This run uses the IHP SG13G2 PDK with a modified .lib file. The gates' delay, capacitance and power values were changed, so the results differ from those of the original IHP SG13G2. The other PDK files (.lef, .gds, wire RC) are unchanged.

===== src/rtl/rifl_pkg.sv =====
// Shared constants for the RIFL TX path: 64b/66b sync headers, scrambler
// polynomial taps and seed, and the GT gearbox sequence range.
package rifl_pkg;

    localparam logic [1:0] SYNC_CTRL  = 2'b10;
    localparam logic [1:0] SYNC_DATA  = 2'b01;

    localparam int SCR_WIDTH  = 58;
    localparam int SCR_TAP_A  = 38;
    localparam int SCR_TAP_B  = 57;
    localparam int GB_SEQ_MAX = 32;

    localparam logic [SCR_WIDTH-1:0] SCR_INIT = 58'h3FF_FFFF_FFFF_FFFF;

endpackage


===== src/rtl/tx_scrambler_gb_if.sv =====
// Beat interface between the TX width converter, the scrambler/gearbox
// stage and the GT external gearbox.
interface tx_scrambler_gb_if #(parameter int DWIDTH = 64);

    logic [DWIDTH-1:0] din;
    logic              sof_in;
    logic              pause_out;
    logic [DWIDTH-1:0] gt_data;
    logic [1:0]        gt_header;
    logic              gt_header_valid;
    logic [6:0]        gt_sequence;

    modport master (
        output din, sof_in,
        input  pause_out, gt_data, gt_header, gt_header_valid, gt_sequence
    );

    modport slave (
        input  din, sof_in,
        output pause_out, gt_data, gt_header, gt_header_valid, gt_sequence
    );

endinterface


===== src/rtl/rifl_scrambler.sv =====
// Self-synchronous x^58+x^39+1 scrambler, bit-serial LSB-first per beat.
// dout is combinational; the state only advances when en is high.
module rifl_scrambler
    import rifl_pkg::*;
#(
    parameter int DWIDTH = 64
) (
    input  logic              clk,
    input  logic              rst,
    input  logic              en,
    input  logic [DWIDTH-1:0] din,
    output logic [DWIDTH-1:0] dout
);

    logic [SCR_WIDTH-1:0] state;
    logic [SCR_WIDTH-1:0] state_nxt;

    // Unrolled serial walk: each scrambled bit is fed back before the next one.
    always_comb begin
        logic fb;
        state_nxt = state;
        dout      = '0;
        fb        = 1'b0;
        for (int i = 0; i < DWIDTH; i++) begin
            fb        = din[i] ^ state_nxt[SCR_TAP_A] ^ state_nxt[SCR_TAP_B];
            dout[i]   = fb;
            state_nxt = {state_nxt[SCR_WIDTH-2:0], fb};
        end
    end

    always_ff @(posedge clk) begin
        if (rst)
            state <= SCR_INIT;
        else if (en)
            state <= state_nxt;
    end

endmodule


===== src/rtl/tx_scrambler_gb.sv =====
// TX scrambler plus GT external-gearbox sequencing: sync header insertion,
// 0..32 sequence counter and the one-block pause at sequence 32.
module tx_scrambler_gb
    import rifl_pkg::*;
#(
    parameter int DWIDTH      = 64,   // 32 or 64
    parameter int SCRAMBLE_EN = 1
) (
    input  logic             clk,
    input  logic             rst,
    tx_scrambler_gb_if.slave bus
);

    // 32-bit datapath carries one 66-bit block over two cycles.
    localparam bit HALF = (DWIDTH == 32);

    logic [5:0]        seq;
    logic              ph;
    logic              pause;
    logic              consume;
    logic [DWIDTH-1:0] scr_data;

    logic [DWIDTH-1:0] data_q;
    logic [1:0]        hdr_q;
    logic              hdr_vld_q;
    logic [6:0]        seq_q;

    assign pause   = (seq == 6'(GB_SEQ_MAX));
    assign consume = !pause;

    generate
        if (SCRAMBLE_EN != 0) begin : g_scr
            rifl_scrambler #(.DWIDTH(DWIDTH)) u_scr (
                .clk  (clk),
                .rst  (rst),
                .en   (consume),
                .din  (bus.din),
                .dout (scr_data)
            );
        end else begin : g_byp
            assign scr_data = bus.din;
        end
    endgenerate

    // For 64-bit ph stays 0 and seq steps every cycle.
    always_ff @(posedge clk) begin
        if (rst) begin
            seq <= '0;
            ph  <= 1'b0;
        end else if (!HALF || ph) begin
            seq <= pause ? '0 : seq + 6'd1;
            ph  <= 1'b0;
        end else begin
            ph  <= 1'b1;
        end
    end

    always_ff @(posedge clk) begin
        if (rst) begin
            data_q    <= '0;
            hdr_q     <= 2'b00;
            hdr_vld_q <= 1'b0;
            seq_q     <= '0;
        end else begin
            seq_q     <= {1'b0, seq};
            hdr_vld_q <= consume && !ph;
            if (consume) begin
                data_q <= scr_data;
                if (!ph)
                    hdr_q <= bus.sof_in ? SYNC_CTRL : SYNC_DATA;
            end
        end
    end

    assign bus.pause_out       = pause;
    assign bus.gt_data         = data_q;
    assign bus.gt_header       = hdr_q;
    assign bus.gt_header_valid = hdr_vld_q;
    assign bus.gt_sequence     = seq_q;

endmodule


===== src/flat_wrapper.sv =====
// flat-port wrapper written by rule: the top's interface ports become plain ports
module tx_scrambler_gb_flat import rifl_pkg::*;
#(
    parameter int DWIDTH      = 64,              
    parameter int SCRAMBLE_EN = 1
)
  (clk, rst, bus_din, bus_sof_in, bus_pause_out, bus_gt_data, bus_gt_header, bus_gt_header_valid, bus_gt_sequence);
  tx_scrambler_gb_if #(.DWIDTH(DWIDTH)) bus_i ();
  input  logic clk;
  input  logic rst;
  input wire logic [$bits(bus_i.din)-1:0] bus_din;
  input wire logic [$bits(bus_i.sof_in)-1:0] bus_sof_in;
  output wire logic [$bits(bus_i.pause_out)-1:0] bus_pause_out;
  output wire logic [$bits(bus_i.gt_data)-1:0] bus_gt_data;
  output wire logic [$bits(bus_i.gt_header)-1:0] bus_gt_header;
  output wire logic [$bits(bus_i.gt_header_valid)-1:0] bus_gt_header_valid;
  output wire logic [$bits(bus_i.gt_sequence)-1:0] bus_gt_sequence;
  assign bus_i.din = bus_din;
  assign bus_i.sof_in = bus_sof_in;
  assign bus_pause_out = bus_i.pause_out;
  assign bus_gt_data = bus_i.gt_data;
  assign bus_gt_header = bus_i.gt_header;
  assign bus_gt_header_valid = bus_i.gt_header_valid;
  assign bus_gt_sequence = bus_i.gt_sequence;
  tx_scrambler_gb #(.DWIDTH(DWIDTH), .SCRAMBLE_EN(SCRAMBLE_EN)) u_core (.clk(clk), .rst(rst), .bus(bus_i));
endmodule

===== config.mk =====
export PLATFORM = ihp-sg13g2
export DESIGN_NAME = tx_scrambler_gb_flat
export DESIGN_NICKNAME = d
export VERILOG_FILES = /design/src/rtl/rifl_pkg.sv /design/src/rtl/tx_scrambler_gb_if.sv /design/src/rtl/rifl_scrambler.sv /design/src/rtl/tx_scrambler_gb.sv /design/src/flat_wrapper.sv
export SDC_FILE = /design/constraint.sdc
export NUM_CORES = 1
export LEC_CHECK = 0
export BUFFER_PORTS_ARGS = -buffer_cell sg13g2_buf_2
export CAP_MARGIN = 20
export CORE_UTILIZATION = 50
export DETAILED_ROUTE_END_ITERATION = 10
export GPL_TIMING_DRIVEN = 0
export LIB_FILES = /design/modified/sg13g2_stdcell_typ_1p20V_25C.lib
export PLACE_DENSITY_LB_ADDON = 0.15
export SYNTH_ARGS = -nofsm -noshare
export SYNTH_HDL_FRONTEND = slang
export SYNTH_HIERARCHICAL = 1
export SYNTH_SLANG_ARGS = --single-unit

===== constraint.sdc =====
create_clock -name clk -period 1.2 [get_ports clk]
set_input_delay 0.12 -clock clk [delete_from_list [all_inputs] [get_ports clk]]
set_output_delay 0.12 -clock clk [all_outputs]
set_load 0.01 [all_outputs]

===== ihp-sg13g2_excerpts/config.mk =====
# Some lines of ihp-sg13g2/config.mk
# The design's config.mk overrides what is set with ?=.
export DONT_USE_CELLS += \
sg13g2_lgcp_1 \
sg13g2_sighold \
sg13g2_slgcp_1 \
sg13g2_dfrbp_2
export CORE_MARGIN ?= 17.5
export PLACE_DENSITY ?= 0.65
export MIN_ROUTING_LAYER    ?= Metal2
export MAX_ROUTING_LAYER    ?= Metal5

===== ihp-sg13g2_excerpts/tech.lef =====
# Some lines of ihp-sg13g2/lef/sg13g2_tech.lef
LAYER Metal1
  TYPE ROUTING ;
  DIRECTION HORIZONTAL ;
  PITCH 0.42 ;
  WIDTH 0.16 ;
END Metal1
LAYER Metal2
  TYPE ROUTING ;
  DIRECTION VERTICAL ;
  PITCH 0.48 ;
  WIDTH 0.20 ;
END Metal2
LAYER Metal3
  TYPE ROUTING ;
  DIRECTION HORIZONTAL ;
  PITCH 0.42 ;
  WIDTH 0.20 ;
END Metal3
LAYER Metal4
  TYPE ROUTING ;
  DIRECTION VERTICAL ;
  PITCH 0.48 ;
  WIDTH 0.20 ;
END Metal4
LAYER Metal5
  TYPE ROUTING ;
  DIRECTION HORIZONTAL ;
  PITCH 0.42 ;
  WIDTH 0.20 ;
END Metal5
# Some lines of ihp-sg13g2/lef/sg13g2_stdcell.lef
SITE CoreSite
  CLASS CORE ;
  SIZE 0.48 BY 3.78 ;
END CoreSite

===== ihp-sg13g2_excerpts/setRC.tcl =====
# Some lines of ihp-sg13g2/setRC.tcl
# Resistance in kohm and capacitance in pF, per um of wire. Final timing uses extracted values instead.
set_layer_rc -layer Metal2 -resistance 2.53519E-03 -capacitance 1.69121E-04
set_layer_rc -layer Metal3 -resistance 1.54329E-03 -capacitance 1.82832E-04
set_layer_rc -layer Metal4 -resistance 6.31424E-04 -capacitance 1.66454E-04
set_layer_rc -layer Metal5 -resistance 6.84051E-04 -capacitance 8.57431E-05
set_wire_rc -signal -resistance 2.07259E-03 -capacitance 1.73072E-04
set_wire_rc -clock -resistance 2.48603E-03 -capacitance 1.44812E-04

===== ihp-sg13g2_excerpts/modified/cells.lib =====
/* Modified .lib (not the original IHP SG13G2 values) */
/* An excerpt, not the whole library; the values are the modified ones that the flow read. Cells:
   for some kinds of gate, the type with the most instances after synthesis of run 1. It also covers
   part of the worst setup path after layout of run 1. Some of that path's arcs have their delay
   table, with only the index points near the path's slews and loads. Where several tables fit an
   arc's edges, the slowest sets its delay; tables that set no delay on this path are left out. The
   other tables are samples, cut to their first index points. Other cells, attributes and tables are
   omitted. */
/* /design/modified/sg13g2_stdcell_typ_1p20V_25C.lib (modified) */
library (sg13g2_stdcell_typ_1p20V_25C) {
  delay_model : table_lookup;
  capacitive_load_unit (1,pf);
  leakage_power_unit : "1pW";
  time_unit : "1ns";
  voltage_unit : "1V";
  input_threshold_pct_fall : 50;
  input_threshold_pct_rise : 50;
  nom_voltage : 1.2;
  output_threshold_pct_fall : 50;
  output_threshold_pct_rise : 50;
  slew_lower_threshold_pct_fall : 20;
  slew_lower_threshold_pct_rise : 20;
  slew_upper_threshold_pct_fall : 80;
  slew_upper_threshold_pct_rise : 80;
  power_lut_template (POWER_7x7ds1) {
    variable_1 : input_transition_time;
    variable_2 : total_output_net_capacitance;
  }
  lu_table_template (TIMING_DELAY_7x7ds1) {
    variable_1 : input_net_transition;
    variable_2 : total_output_net_capacitance;
  }
  power_lut_template (passive_POWER_7x1ds1) {
    variable_1 : input_transition_time;
  }
  cell (sg13g2_a21o_1) {
    area : 12.7008;
    cell_leakage_power : 220.031;
    pin (X) {
      direction : "output";
      function : "((A1*A2)+B1)";
      max_capacitance : 0.3;
      timing () {
        related_pin : "B1";
        timing_sense : positive_unate;
        timing_type : combinational;
        when : "(A1 * !A2)";
        cell_rise (TIMING_DELAY_7x7ds1) {
          index_1 ("0.0186, 0.0966");
          index_2 ("0.001, 0.0234");
          values ( \
            "0.0565965, 0.127525", \
            "0.093035, 0.165633" \
          );
        }
      }
    }
    pin (A1) {
      direction : "input";
      capacitance : 0.00266323;
    }
    pin (A2) {
      direction : "input";
      capacitance : 0.00275119;
    }
    pin (B1) {
      direction : "input";
      capacitance : 0.002579;
    }
  }
  cell (sg13g2_and2_1) {
    area : 9.072;
    cell_leakage_power : 114.216;
    pin (X) {
      direction : "output";
      function : "(A*B)";
      max_capacitance : 0.3;
      timing () {
        related_pin : "B";
        timing_sense : positive_unate;
        timing_type : combinational;
        cell_rise (TIMING_DELAY_7x7ds1) {
          index_1 ("0.0186, 0.0966");
          index_2 ("0.001, 0.0234, 0.039");
          values ( \
            "0.073699, 0.145295, 0.190629", \
            "0.105853, 0.178271, 0.223662" \
          );
        }
      }
    }
    pin (A) {
      direction : "input";
      capacitance : 0.0021866;
    }
    pin (B) {
      direction : "input";
      capacitance : 0.00218106;
    }
  }
  cell (sg13g2_buf_1) {
    area : 7.2576;
    cell_leakage_power : 138.999;
    pin (X) {
      direction : "output";
      function : "A";
      max_capacitance : 0.3;
    }
    pin (A) {
      direction : "input";
      capacitance : 0.00248973;
    }
  }
  cell (sg13g2_buf_16) {
    area : 45.36;
    pin (X) {
      direction : "output";
      function : "A";
      max_capacitance : 4.8;
      timing () {
        related_pin : "A";
        timing_sense : positive_unate;
        timing_type : combinational;
        cell_rise (TIMING_DELAY_7x7ds1) {
          index_1 ("0.0186, 0.0966");
          index_2 ("0.001, 0.3744");
          values ( \
            "0.0369399, 0.0857617", \
            "0.0617826, 0.111392" \
          );
        }
      }
    }
    pin (A) {
      direction : "input";
      capacitance : 0.0187549;
    }
  }
  cell (sg13g2_dfrbpq_1) {
    area : 48.9888;
    cell_leakage_power : 561.568;
    pin (Q) {
      direction : "output";
      function : "IQ";
      max_capacitance : 0.3;
      timing () {
        related_pin : "CLK";
        timing_sense : non_unate;
        timing_type : rising_edge;
        cell_fall (TIMING_DELAY_7x7ds1) {
          index_1 ("0.0186, 0.0966, 0.174");
          index_2 ("0.001, 0.0234, 0.039");
          values ( \
            "0.109542, 0.148474, 0.173049", \
            "0.136245, 0.175266, 0.199938", \
            "0.154196, 0.193196, 0.217841" \
          );
        }
      }
    }
    pin (CLK) {
      direction : "input";
      capacitance : 0.00315744;
      internal_power () {
        rise_power (passive_POWER_7x1ds1) {
          index_1 ("0.0186, 0.0966");
          values ( \
            "0.0130352, 0.0125794" \
          );
        }
      }
    }
    pin (D) {
      direction : "input";
      capacitance : 0.00161837;
    }
    pin (RESET_B) {
      direction : "input";
      capacitance : 0.00579879;
    }
    ff (IQ,IQN) {
      clear : "RESET_B'";
      clocked_on : "CLK";
      next_state : "D";
    }
  }
  cell (sg13g2_inv_1) {
    area : 5.4432;
    cell_leakage_power : 83.7943;
    pin (Y) {
      direction : "output";
      function : "!(A)";
      max_capacitance : 0.3;
    }
    pin (A) {
      direction : "input";
      capacitance : 0.00220794;
    }
  }
  cell (sg13g2_inv_2) {
    area : 7.2576;
    pin (Y) {
      direction : "output";
      function : "!(A)";
      max_capacitance : 0.6;
      timing () {
        related_pin : "A";
        timing_sense : negative_unate;
        timing_type : combinational;
        cell_fall (TIMING_DELAY_7x7ds1) {
          index_1 ("0.0186, 0.0966, 0.174");
          index_2 ("0.001, 0.0468, 0.078");
          values ( \
            "0.0176489, 0.0731002, 0.108279", \
            "0.0349025, 0.119594, 0.158141", \
            "0.0438214, 0.154214, 0.199524" \
          );
        }
      }
    }
    pin (A) {
      direction : "input";
      capacitance : 0.00436966;
    }
  }
  cell (sg13g2_mux2_1) {
    area : 18.144;
    cell_leakage_power : 354.728;
    pin (X) {
      direction : "output";
      function : "(!S*A0)+(S*A1)";
      max_capacitance : 0.3;
      timing () {
        related_pin : "A0";
        timing_sense : positive_unate;
        timing_type : combinational;
        cell_rise (TIMING_DELAY_7x7ds1) {
          index_1 ("0.0186, 0.0966, 0.174");
          index_2 ("0.001, 0.0234, 0.039");
          values ( \
            "0.0544337, 0.103091, 0.133675", \
            "0.0789026, 0.127789, 0.15844", \
            "0.0955535, 0.145055, 0.175805" \
          );
        }
      }
    }
    pin (A0) {
      direction : "input";
      capacitance : 0.00291958;
    }
    pin (A1) {
      direction : "input";
      capacitance : 0.00302884;
    }
    pin (S) {
      direction : "input";
      capacitance : 0.00530283;
    }
  }
  cell (sg13g2_nand2b_1) {
    area : 9.072;
    cell_leakage_power : 189.068;
    pin (Y) {
      direction : "output";
      function : "!(!A_N*B)";
      max_capacitance : 0.3;
      timing () {
        related_pin : "A_N";
        timing_sense : positive_unate;
        timing_type : combinational;
        cell_rise (TIMING_DELAY_7x7ds1) {
          index_1 ("0.0186, 0.0966");
          index_2 ("0.001, 0.0234, 0.039");
          values ( \
            "0.0437555, 0.0987529, 0.135311", \
            "0.0717705, 0.127247, 0.163962" \
          );
        }
      }
    }
    pin (A_N) {
      direction : "input";
      capacitance : 0.00215249;
    }
    pin (B) {
      direction : "input";
      capacitance : 0.00290436;
    }
  }
  cell (sg13g2_nor2b_1) {
    area : 9.072;
    cell_leakage_power : 95.0883;
    pin (Y) {
      direction : "output";
      function : "!(A+!B_N)";
      max_capacitance : 0.3;
      timing () {
        related_pin : "A";
        timing_sense : negative_unate;
        timing_type : combinational;
        cell_rise (TIMING_DELAY_7x7ds1) {
          index_1 ("0.0186, 0.0966");
          index_2 ("0.001, 0.0234, 0.039");
          values ( \
            "0.0236657, 0.112619, 0.173032", \
            "0.0390302, 0.136251, 0.196741" \
          );
        }
      }
      internal_power () {
        related_pin : "B_N";
        rise_power (POWER_7x7ds1) {
          index_1 ("0.0186, 0.0966");
          index_2 ("0.001, 0.0234, 0.039");
          values ( \
            "0.00488974, 0.00507718, 0.0050638", \
            "0.00477809, 0.00501801, 0.005123" \
          );
        }
      }
    }
    pin (A) {
      direction : "input";
      capacitance : 0.00309889;
    }
    pin (B_N) {
      direction : "input";
      capacitance : 0.00240189;
    }
  }
  cell (sg13g2_o21ai_1) {
    area : 9.072;
    cell_leakage_power : 93.7136;
    pin (Y) {
      direction : "output";
      function : "!((A1+A2)*B1)";
      max_capacitance : 0.3;
      timing () {
        related_pin : "A1";
        timing_sense : negative_unate;
        timing_type : combinational;
        cell_rise (TIMING_DELAY_7x7ds1) {
          index_1 ("0.0186, 0.0966, 0.174");
          index_2 ("0.001, 0.0234");
          values ( \
            "0.0701836, 0.234808", \
            "0.100116, 0.268834", \
            "0.119578, 0.297953" \
          );
        }
      }
    }
    pin (A1) {
      direction : "input";
      capacitance : 0.00256238;
    }
    pin (A2) {
      direction : "input";
      capacitance : 0.00253886;
    }
    pin (B1) {
      direction : "input";
      capacitance : 0.00243932;
    }
  }
  cell (sg13g2_or2_1) {
    area : 9.072;
    cell_leakage_power : 91.916;
    pin (X) {
      direction : "output";
      function : "(A+B)";
      max_capacitance : 0.3;
      timing () {
        related_pin : "A";
        timing_sense : positive_unate;
        timing_type : combinational;
        cell_rise (TIMING_DELAY_7x7ds1) {
          index_1 ("0.0186, 0.0966, 0.174");
          index_2 ("0.001, 0.0234, 0.039");
          values ( \
            "0.0563667, 0.122341, 0.165774", \
            "0.0935304, 0.160028, 0.203514", \
            "0.117497, 0.184864, 0.228309" \
          );
        }
      }
    }
    pin (A) {
      direction : "input";
      capacitance : 0.00251812;
    }
    pin (B) {
      direction : "input";
      capacitance : 0.00234306;
    }
  }
  cell (sg13g2_tiehi) {
    area : 7.2576;
    cell_leakage_power : 48.7755;
    pin (L_HI) {
      direction : "output";
      function : "1";
    }
  }
  cell (sg13g2_xnor2_1) {
    area : 14.5152;
    cell_leakage_power : 227.877;
    pin (Y) {
      direction : "output";
      function : "!(A^B)";
      max_capacitance : 0.3;
      timing () {
        related_pin : "A";
        timing_sense : non_unate;
        timing_type : combinational;
        cell_rise (TIMING_DELAY_7x7ds1) {
          index_1 ("0.0186, 0.0966");
          index_2 ("0.001, 0.0234");
          values ( \
            "0.0331816, 0.113713", \
            "0.0499821, 0.133336" \
          );
        }
      }
      internal_power () {
        related_pin : "B";
        rise_power (POWER_7x7ds1) {
          index_1 ("0.0186, 0.0966, 0.174");
          index_2 ("0.001, 0.0234");
          values ( \
            "0.00715919, 0.00712944", \
            "0.00685572, 0.00699761", \
            "0.00686075, 0.00701015" \
          );
        }
      }
    }
    pin (A) {
      direction : "input";
      capacitance : 0.0059591;
    }
    pin (B) {
      direction : "input";
      capacitance : 0.00539361;
    }
  }
}

# results with the modified .lib
; Word level (Yosys, flattened, before mapping)
; Index checks and enable logic that the tools add are counted.
; W data, S select, Z words.
[word_totals]
register_bits = 138
in_bits = 67
out_inout_bits = 75
elab_cells = 140
[op_classes]
addsub = 1
n_eq_ne = 1
muxes = 1
n_bitwise = 128
n_reduce_logical = 2
[op_table]
columns = op, n
row1 = $xor A1 B1 Y1, 128
row2 = $add A6 B1 Y6 const B, 1
row3 = $eq A6 B6 Y1 const B, 1
row4 = $mux W2, 1
row5 = $reduce_or A2 Y1, 1
row6 = $logic_not A1 Y1, 1

; Longest topological paths before layout
; Gate-level depths: netlist of run 1.
[logic_depth]
word_depth = 4
mapped_depth = 12
mapped_depth_nobuf = 6

; By module
; The synthesis of run 1 kept the hierarchy.
[by_module_without_submodules]
columns = mod, n_inst, cells_per_inst, area_per_inst_um2, seq_area_each_um2
row1 = tx_scrambler_gb, 1, 336, 7070.7, 3870.1
row2 = rifl_scrambler, 1, 357, 6455.6, 2841.4

; Least setup slack after synthesis of run 1
; OpenSTA, ideal clock, no wires.
[synth_path]
path_type = register -> register
start = reg u_core.seq[1]
end = reg u_core.g_scr.u_scr.state[57]
setup_time_ns = 0.085
t_arrival_ns = 0.861
required_time_ns = 1.115
path_slack_ns = 0.254
stages_incl_launch_ff = 11
path_buffers = 4
synth_period_minus_slack_ns = 0.946
path_cell_list = dfrbpq_1 -> nor4_2 -> and2_1 -> buf_8 -> buf_16 -> inv_1 -> buf_8 -> buf_2 -> or2_2 -> o21ai_1 -> nand2b_1
[synth_via]
elab_chain_len = 1
[synth_rtl]
columns = element, line
row1 = from (decl), tx_scrambler_gb.sv:17  ; logic [5:0] seq;
row2 = from (signal assigned), tx_scrambler_gb.sv:51  ; seq <= pause ? '0 : seq + 6'd1;
row3 = $eq A6 B6 Y1, tx_scrambler_gb.sv:28  ; assign pause = (seq == 6'(GB_SEQ_MAX));
row4 = net bus_pause_out, flat_wrapper.sv:13  ; output wire logic [$bits(bus_i.pause_out)-1:0] bus_pause_out;
row5 = to (signal assigned), rifl_scrambler.sv:35  ; state <= state_nxt;
row6 = to (decl), rifl_scrambler.sv:15  ; logic [SCR_WIDTH-1:0] state;
; The timed path passes the listed nets, and every way through them passes these cells.
; A chain may end at the register's enable or synchronous reset.

; Worst setup path in the final report of run 1
[layout_path]
start = reg u_core.seq[0]
end = reg u_core.g_scr.u_scr.state[10]
[layout_via]
elab_chain_len = 1
[layout_rtl]
columns = element, line
row1 = $eq A6 B6 Y1, tx_scrambler_gb.sv:28
; Every way passes these cells.

; Cells and area after synthesis of run 1, for the excerpt's cell types
[synth_cells_by_type]
columns = cell_type, n, area_um2
row1 = nor2b_1, 138, 1251.9
row2 = dfrbpq_1, 137, 6711.5
row3 = xnor2_1, 129, 1872.5
row4 = mux2_1, 65, 1179.4
row5 = a21o_1, 50, 635.0
row6 = nand2b_1, 33, 299.4
row7 = o21ai_1, 33, 299.4
row8 = or2_1, 32, 290.3
row9 = buf_1, 26, 188.7
row10 = buf_16, 7, 317.5
row11 = inv_1, 3, 16.3
row12 = tiehi, 2, 14.5
row13 = and2_1, 1, 9.1
row14 = inv_2, 1, 7.3
row15 = types not in the excerpt (16), 36, 433.6
row16 = all cells, 693, 13526.4

; Cell delays on the worst setup path of the routed design of run 1
; Loads are pin plus wire capacitance. Wire resistance can move a delay away from a plain table lookup.
[layout_path_start]
path_type = register -> register
launch_clock_arrival_ns = 0.2358
[layout_arcs]
columns = cell_type, arc, edges, input_wire_delay_ns, input_slew_ns, fanout, output_load_pF, arc_delay_ns, t_out_ns
row1 = dfrbpq_1, CLK to Q, rise to fall, 0.0000, 0.0170, 1, 0.0100, 0.1245, 0.3604
row2 = buf_2, A to X, fall to fall, 0.0002, 0.0279, 3, 0.0219, 0.0616, 0.4221
row3 = buf_8, A to X, fall to fall, 0.0002, 0.0300, 8, 0.0319, 0.0523, 0.4747
row4 = nor2b_1, A to Y, fall to rise, 0.0002, 0.0179, 1, 0.0030, 0.0313, 0.5062
row5 = and2_1, B to X, rise to rise, 0.0000, 0.0288, 1, 0.0107, 0.1090, 0.6152
row6 = buf_8, A to X, rise to rise, 0.0001, 0.0584, 2, 0.0251, 0.0558, 0.6711
row7 = buf_16, A to X, rise to rise, 0.0004, 0.0179, 3, 0.0166, 0.0387, 0.7102
row8 = buf_4, A to X, rise to rise, 0.0002, 0.0119, 8, 0.0566, 0.0732, 0.7837
row9 = inv_2, A to Y, rise to fall, 0.0018, 0.0470, 1, 0.0105, 0.0375, 0.8230
row10 = buf_8, A to X, fall to fall, 0.0001, 0.0265, 5, 0.0306, 0.0508, 0.8739
row11 = inv_2, A to Y, fall to rise, 0.0003, 0.0175, 4, 0.0179, 0.0428, 0.9170
row12 = buf_4, A to X, rise to rise, 0.0001, 0.0427, 3, 0.0160, 0.0634, 0.9804
row13 = buf_1, A to X, rise to rise, 0.0000, 0.0221, 8, 0.0404, 0.1080, 1.0885
row14 = a21o_1, A1 to X, rise to rise, 0.0010, 0.1122, 1, 0.0033, 0.1380, 1.2275
row15 = a21o_1, B1 to X, rise to rise, 0.0000, 0.0332, 1, 0.0052, 0.0767, 1.3042
[layout_path_end]
t_arrival_ns = 1.3042
required_time_ns = 1.3489
path_slack_ns = 0.0446

# results with the modified .lib
==> flow_metrics.tcl, run 1 <==
set metrics [dict create \
    postSynthAreaPerCell_um2 19.5 \
    placed_cell_area_um2 16100 \
    htreeDepth 5 \
    grt_pass1_vias 5901 \
    r2r_end "u_core/g_scr.u_scr/state[10]$_SDFFE_PP1P_" \
    hold-worst-slack_ps 41.8 \
    ys_ff_latch 137 \
    setup-violations-final 0 \
    cts_tree "done" \
    ir_drop_mv 36.9 \
    clk_latency_ps 240 \
    criticalPathCategory "flip-flop to flip-flop" \
    initial_utilization 0.507 \
    place.gp.congestion 0.500 \
    dieArea_um2 39800 \
    worstSetupEndpointType "flip-flop" \
    reg2reg_from "u_core/seq[0]$_SDFF_PP0_" \
    drv_slew 0 \
    min-delay-start "bus_sof_in" \
    min_period_over_period 0.963 \
    path_max_fanout 8 \
    viasPerCell 5.11 \
    numClockSinks 137 \
    synth.yosys.seq_area_share 0.496 \
    cts_root_buffer "buf_8" \
    first_pass_iters 4 \
    reg2reg_setup_slack_ps 40 \
    cp-start-kind "flip-flop" \
    tritoncts.num_buffers 49 \
    diodes 0 \
    hold_viol_final 0 \
    fin_util 0.666 \
    violations "fanout limit" \
    postSynthCellCount 693 \
    track_usage 0.102 \
    coreArea_um2 26700 \
    cts_hold_buf 0 \
    powerDensity_nw_per_um2 1350 \
    drive_gt1_frac 0.222 \
    antenna_found_initial 0 \
    worst_pin_slew_ps 205 \
    wirelength_um 30200 \
    portBuffers 140 \
    leakagePower_uw 0.658 \
    min_path_cells 3 \
    ys_types 30 \
    taps 0 \
    wl_metal4_um 779 \
    critPathLaunch "u_core/seq[0]$_SDFF_PP0_" \
    hp-class "input pin to flip-flop" \
    clk_path_buf_depth 3 \
    drv_fanout 1 \
    syn-cell-area_um2 13500 \
    rows 43 \
    wl_metal2_um 16000 \
    crit_arrival_ps 1300 \
    reg2regPathDepth 14 \
    dr_wl_metal3_um 13400 \
    path_clk_slew_ps 20 \
    finalNetCount 1134 \
    drtIter0Drc 264 \
    drv_cap 0 \
    required_ps 1350 \
    grt_max_degree 17 \
    vias 5487 \
    timing.slew.headroom 0.918 \
    synthFlopType "dfrbpq_1" \
    postRouteAntennaNets 0 \
    yosysWarningCount 5 \
    io_pins 142 \
    fin_skew_ps 5.13 \
    clock.fmax_mhz 866 \
    syn2layout_area_growth_pct 31.5 \
    fin_crit_ps 1160 \
    routedWlPerCell_um 28.1 \
    die_y_um 199 \
    status "finished with violations" \
    dieWidth_um 199 \
    hpwl_um 24600 \
    route.detailed.drc 0 \
    finish.instance_area_um2 17800 \
    grt_pass1_wl_um 43500 \
    hold_end "u_core/bus.gt_header[0]$_SDFFE_PP0N_" \
    overflow 0 \
]
==> worst max path at each step <==
stage                                                     end  slack (ps)
floorplan           u_core/g_scr.u_scr/state[57]$_SDFFE_PP1P_         250
global placement    u_core/g_scr.u_scr/state[19]$_SDFFE_PP1P_         120
detailed placement  u_core/g_scr.u_scr/state[46]$_SDFFE_PP1P_        -280
CTS                 u_core/g_scr.u_scr/state[37]$_SDFFE_PP1P_          20
global route        u_core/g_scr.u_scr/state[37]$_SDFFE_PP1P_         -10
finish              u_core/g_scr.u_scr/state[10]$_SDFFE_PP1P_          40
==> synthesized netlist by cell type, types with 3 or more instances <==
cell / n / area (um^2)
nor2b_1: 138 / 1250
dfrbpq_1: 137 / 6710
nand4_1: 3 / 32.7
buf_16: 7 / 318
xor2_1: 3 / 43.5
buf_2: 6 / 54.4
xnor2_1: 129 / 1870
o21ai_1: 33 / 299
a21o_1: 50 / 635
mux2_1: 65 / 1180
nand2b_1: 33 / 299
buf_1: 26 / 189
nor2_1: 5 / 36.3
inv_1: 3 / 16.3
buf_4: 5 / 72.6
or2_1: 32 / 290
==> final cells by class <==
cell class / instances / area, um^2
repair buffers: 188 / 1680
flip-flops and latches: 137 / 6720
clock buffers: 58 / 1590
multi-input cells: 503 / 6090
plain buffers: 46 / 680
fillers: 1330 / 8900
tie cells: 138 / 1000
inverters: 4 / 25.4
==> cells by family (layout without fill, tap and decap cells) <==
kind of cell,count (synthesis),in the layout,synth area share
AO/OA/AOI/OAI,83,83,0.0691
XOR/XNOR,132,132,0.142
buffers and inverters,50,296,0.0520
flip-flops,137,137,0.496
multiplexers,66,66,0.0887
other,3,138,0.00161
AND/OR/NAND/NOR,222,222,0.151
==> report_power, final <==
part | total (uW) | internal, uW | switching, uW
Clock | 6050 | 4240 | 1810
Combinational | 6890 | 3780 | 3110
Sequential | 11000 | 10200 | 828
Total | 23900 | 18200 | 5750
==> routing by layer <==
| layer | vias to the layer above | part of all wire | global-route usage |
|---|---|---|---|
| Metal1 | 2988 | - | - |
| Metal2 | 2397 | 0.53 | 0.251 |
| Metal3 | 102 | 0.44 | 0.164 |
| Metal4 | 0 | 0.026 | 0 |
| Metal5 | - | 0 | 0 |
==> per-stage QoR <==
stage               instances  setup WS, ps  total power (uW)  TNS (ps)
finish                   1074          44.6             23900         0
global route             1074         -10.0             25000     -21.2
CTS                      1069          19.6             24100         0
detailed placement       1010          -276             18000    -11150
global placement          968           117             17800         0
floorplan                 828           254             15500         0
==> critical path, cell delays in order (launching register included) <==
cell      delay, ps
dfrbpq_1        120
buf_2            60
buf_8            50
nor2b_1          30
and2_1          110
buf_8            60
buf_16           40
buf_4            70
inv_2            40
buf_8            50
inv_2            40
buf_4            60
buf_1           110
a21o_1          140
a21o_1           80
==> registers in the layout (all words and copies together), names as in the netlist <==
signal,flops
u_core/bus.gt_header_valid,1
u_core/bus.gt_sequence,6
u_core/bus.gt_header,2
u_core/seq,6
u_core/g_scr.u_scr/state,58
u_core/bus.gt_data,64
==> what timing repair did <==
| action | 4_1_cts | 5_1_grt |
|---|---|---|
| setup endpoints to repair | 58 | 43 |
| setup buffers | 1 | 5 |
| gates resized for setup | 15 | 7 |
| pin swaps | 3 | 4 |
==> placed cells by master (no fill, tap or decap) <==
cell type / instances
or4_2: 1
and2_1: 1
mux2_2: 1
tiehi: 137
or4_1: 1
or2_1: 32
nand3_1: 2
buf_4: 8
dfrbpq_1: 134
tielo: 1
inv_1: 2
nand4_1: 3
buf_8: 37
xnor2_1: 129
buf_1: 63
nor2_1: 5
dfrbpq_2: 3
or2_2: 1
nand2_1: 1
nor3_1: 2
a21o_1: 50
buf_16: 23
nor4_2: 1
buf_2: 161
nor2b_1: 138
inv_2: 2
xor2_1: 3
nand3b_1: 1
mux2_1: 65
o21ai_1: 33
nand2b_1: 33
Power figures use the tool's default switching activity.
==> run 2, diff against run 1 <==
--- a/config.mk
+++ b/config.mk
@@ -5,7 +5,7 @@
 export SDC_FILE = /design/constraint.sdc
 export NUM_CORES = 1
 export LEC_CHECK = 0
-export BUFFER_PORTS_ARGS = -buffer_cell sg13g2_buf_2
+export BUFFER_PORTS_ARGS = -buffer_cell sg13g2_buf_4
 export CAP_MARGIN = 20
 export CORE_UTILIZATION = 50
 export DETAILED_ROUTE_END_ITERATION = 10
# results with the modified .lib
==> flow_metrics.tcl, run 2 (synthesis gave the netlist of run 1 again) <==
set metrics [dict create \
    power.net_switching_uw 5790 \
    clk_path_buf_depth 3 \
    seqPwrFrac 0.453 \
    regArea_um2 6720 \
    vias 5487 \
    io_pins 142 \
    finalNetCount 1132 \
    critical-path-max-stage-delay_ps 140 \
    path_clk_slew_ps 20 \
    htreeDepth 5 \
    drtIter0Drc 237 \
    routedWlPerCell_um 28.4 \
    antenna_found_initial 0 \
    dieWidth_um 199 \
    drv_fanout 1 \
    hpwl_um 24900 \
    cp-start-kind "flip-flop" \
    r2r_end "u_core/g_scr.u_scr/state[10]$_SDFFE_PP1P_" \
    initial_utilization 0.507 \
    p_int_uw 18600 \
    worstSetupEndpointType "flip-flop" \
    rows 43 \
    ir_drop_mv 16.2 \
    hold-worst-slack_ps 38.0 \
    p_total_uw 24400 \
    portBuffers 140 \
    cpMostUsedCell "buf_8" \
    timing.slew.headroom 0.917 \
    track_usage 0.104 \
    drv_slew 0 \
    clock.fmax_mhz 894 \
    grt_pass1_vias 5993 \
    numClockSinks 137 \
    coreArea_um2 26700 \
    path_buf_inv 8 \
    cts_tree "done" \
    dr_wl_metal3_um 13400 \
    drive_gt1_frac 0.223 \
    violations "fanout limit" \
    crit_chain "nor4_2 > and2_2 > buf_8 > buf_16 > buf_8 > inv_2 > buf_8 > inv_2 > buf_4 > buf_1 > a21o_1 > a21o_1" \
    dieArea_um2 39800 \
    cts_root_buffer "buf_8" \
    required_ps 1350 \
    criticalPathCategory "flip-flop to flip-flop" \
    reg2reg_from "u_core/seq[4]$_SDFF_PP0_" \
    hold_viol_final 0 \
    cts_hold_buf 0 \
    wirelength_um 30400 \
    tns_ps 0 \
    powerDensity_nw_per_um2 1320 \
    reg2reg_setup_slack_ps 80 \
    crit_slowest_cell "dfrbpq_2" \
    final_common_cell "buf_4" \
    drv_cap 0 \
    route.detailed.drc 0 \
    min_path_cells 3 \
    rsz0062_at_grt "false" \
    fin_skew_ps 6.42 \
    hp-class "input pin to flip-flop" \
    setup-violations-final 0 \
    min-delay-start "rst" \
    finish.instance_area_um2 18500 \
    fin_util 0.695 \
    taps 0 \
    p_sw_frac 0.237 \
    path_max_fanout 8 \
    cpLargestDelayFamily "buffers and inverters" \
    crit_arrival_ps 1270 \
    overflow 0 \
    reg2regPathDepth 12 \
    die_y_um 199 \
    diodes 0 \
    grt_max_degree 17 \
    syn2layout_area_growth_pct 37.1 \
    grt_pass1_wl_um 44600 \
    postRouteAntennaNets 0 \
    clk_latency_ps 240 \
    wl_metal2_um 16200 \
    largest_reg_flops 64 \
    min_period_over_period 0.933 \
    viasPerCell 5.12 \
    leakagePower_uw 0.651 \
    fin_crit_ps 1120 \
    p_comb_frac 0.299 \
    layout_common_cells "buf_4 (147), nor2b_1 (138), tiehi (137)" \
    hold_end "u_core/bus.gt_sequence[5]$_SDFF_PP0_" \
    placed_cell_area_um2 16800 \
    worst_pin_slew_ps 209 \
    place.gp.congestion 0.496 \
    clkPwrFrac 0.248 \
    tritoncts.num_buffers 49 \
    status "finished with violations" \
    nFillCells 1237 \
    first_pass_iters 4 \
    wl_metal4_um 791 \
    multiInputGateArea_um2 6090 \
]
==> run 2: how the worst max path moves through the flow <==
stage | start | to | depth (start not counted)
2_1_floorplan | u_core/seq[1]$_SDFF_PP0_ | u_core/g_scr.u_scr/state[57]$_SDFFE_PP1P_ | 10
3_3_place_gp | u_core/seq[1]$_SDFF_PP0_ | u_core/g_scr.u_scr/state[18]$_SDFFE_PP1P_ | 9
3_5_place_dp | u_core/seq[0]$_SDFF_PP0_ | u_core/g_scr.u_scr/state[28]$_SDFFE_PP1P_ | 16
4_1_cts | u_core/seq[0]$_SDFF_PP0_ | u_core/g_scr.u_scr/state[28]$_SDFFE_PP1P_ | 16
5_1_grt | u_core/seq[4]$_SDFF_PP0_ | u_core/g_scr.u_scr/state[34]$_SDFFE_PP1P_ | 14
6_report | u_core/seq[4]$_SDFF_PP0_ | u_core/g_scr.u_scr/state[10]$_SDFFE_PP1P_ | 12
==> run 2: worst register-to-register path, stage by stage (launching register included) <==
cell	delay, ps
dfrbpq_2	140
nor4_2	110
and2_2	140
buf_8	50
buf_16	40
buf_8	50
inv_2	30
buf_8	50
inv_2	50
buf_4	70
buf_1	100
a21o_1	140
a21o_1	80
==> run 2: layout make-up <==
cell class | count | area share
Clock buffer | 58 | 0.0855
Sequential cell | 137 | 0.362
Tie cell | 138 | 0.0540
Buffer | 46 | 0.0367
Timing Repair Buffer | 186 | 0.132
Multi-Input combinational cell | 503 | 0.329
Inverter | 4 | 0.00137
==> run 2: repair_timing <==
action	CTS	global route
pin swaps	3	3
setup buffers	1	3
gates resized for setup	17	7
hold endpoints to repair	0	0
setup endpoints to repair	58	47
==> run 2: per-layer routing <==
layer / up-vias / share of wire / track usage
Metal5: - / 0.00059 / 0
Metal3: 102 / 0.44 / 0.165
Metal1: 2980 / - / -
Metal2: 2401 / 0.53 / 0.258
Metal4: 4 / 0.026 / 0.00189
==> run 2: per-stage QoR <==
step | std cells | setup WS [ps]
after CTS | 1069 | 3.65
after floorplan | 828 | 254
final | 1072 | 80.8
after detailed placement | 1010 | -300
after global placement | 968 | 118
after global routing | 1072 | 1.81
==> run 2: power by group through the flow <==
stage	clock (uW)	combinational, uW	sequential [uW]
2_1_floorplan	0	4540	11000
3_3_place_gp	0	7250	11000
3_5_place_dp	0	7340	11100
4_1_cts	6100	7390	11100
5_1_grt	6330	7940	11200
6_report	6050	7320	11100
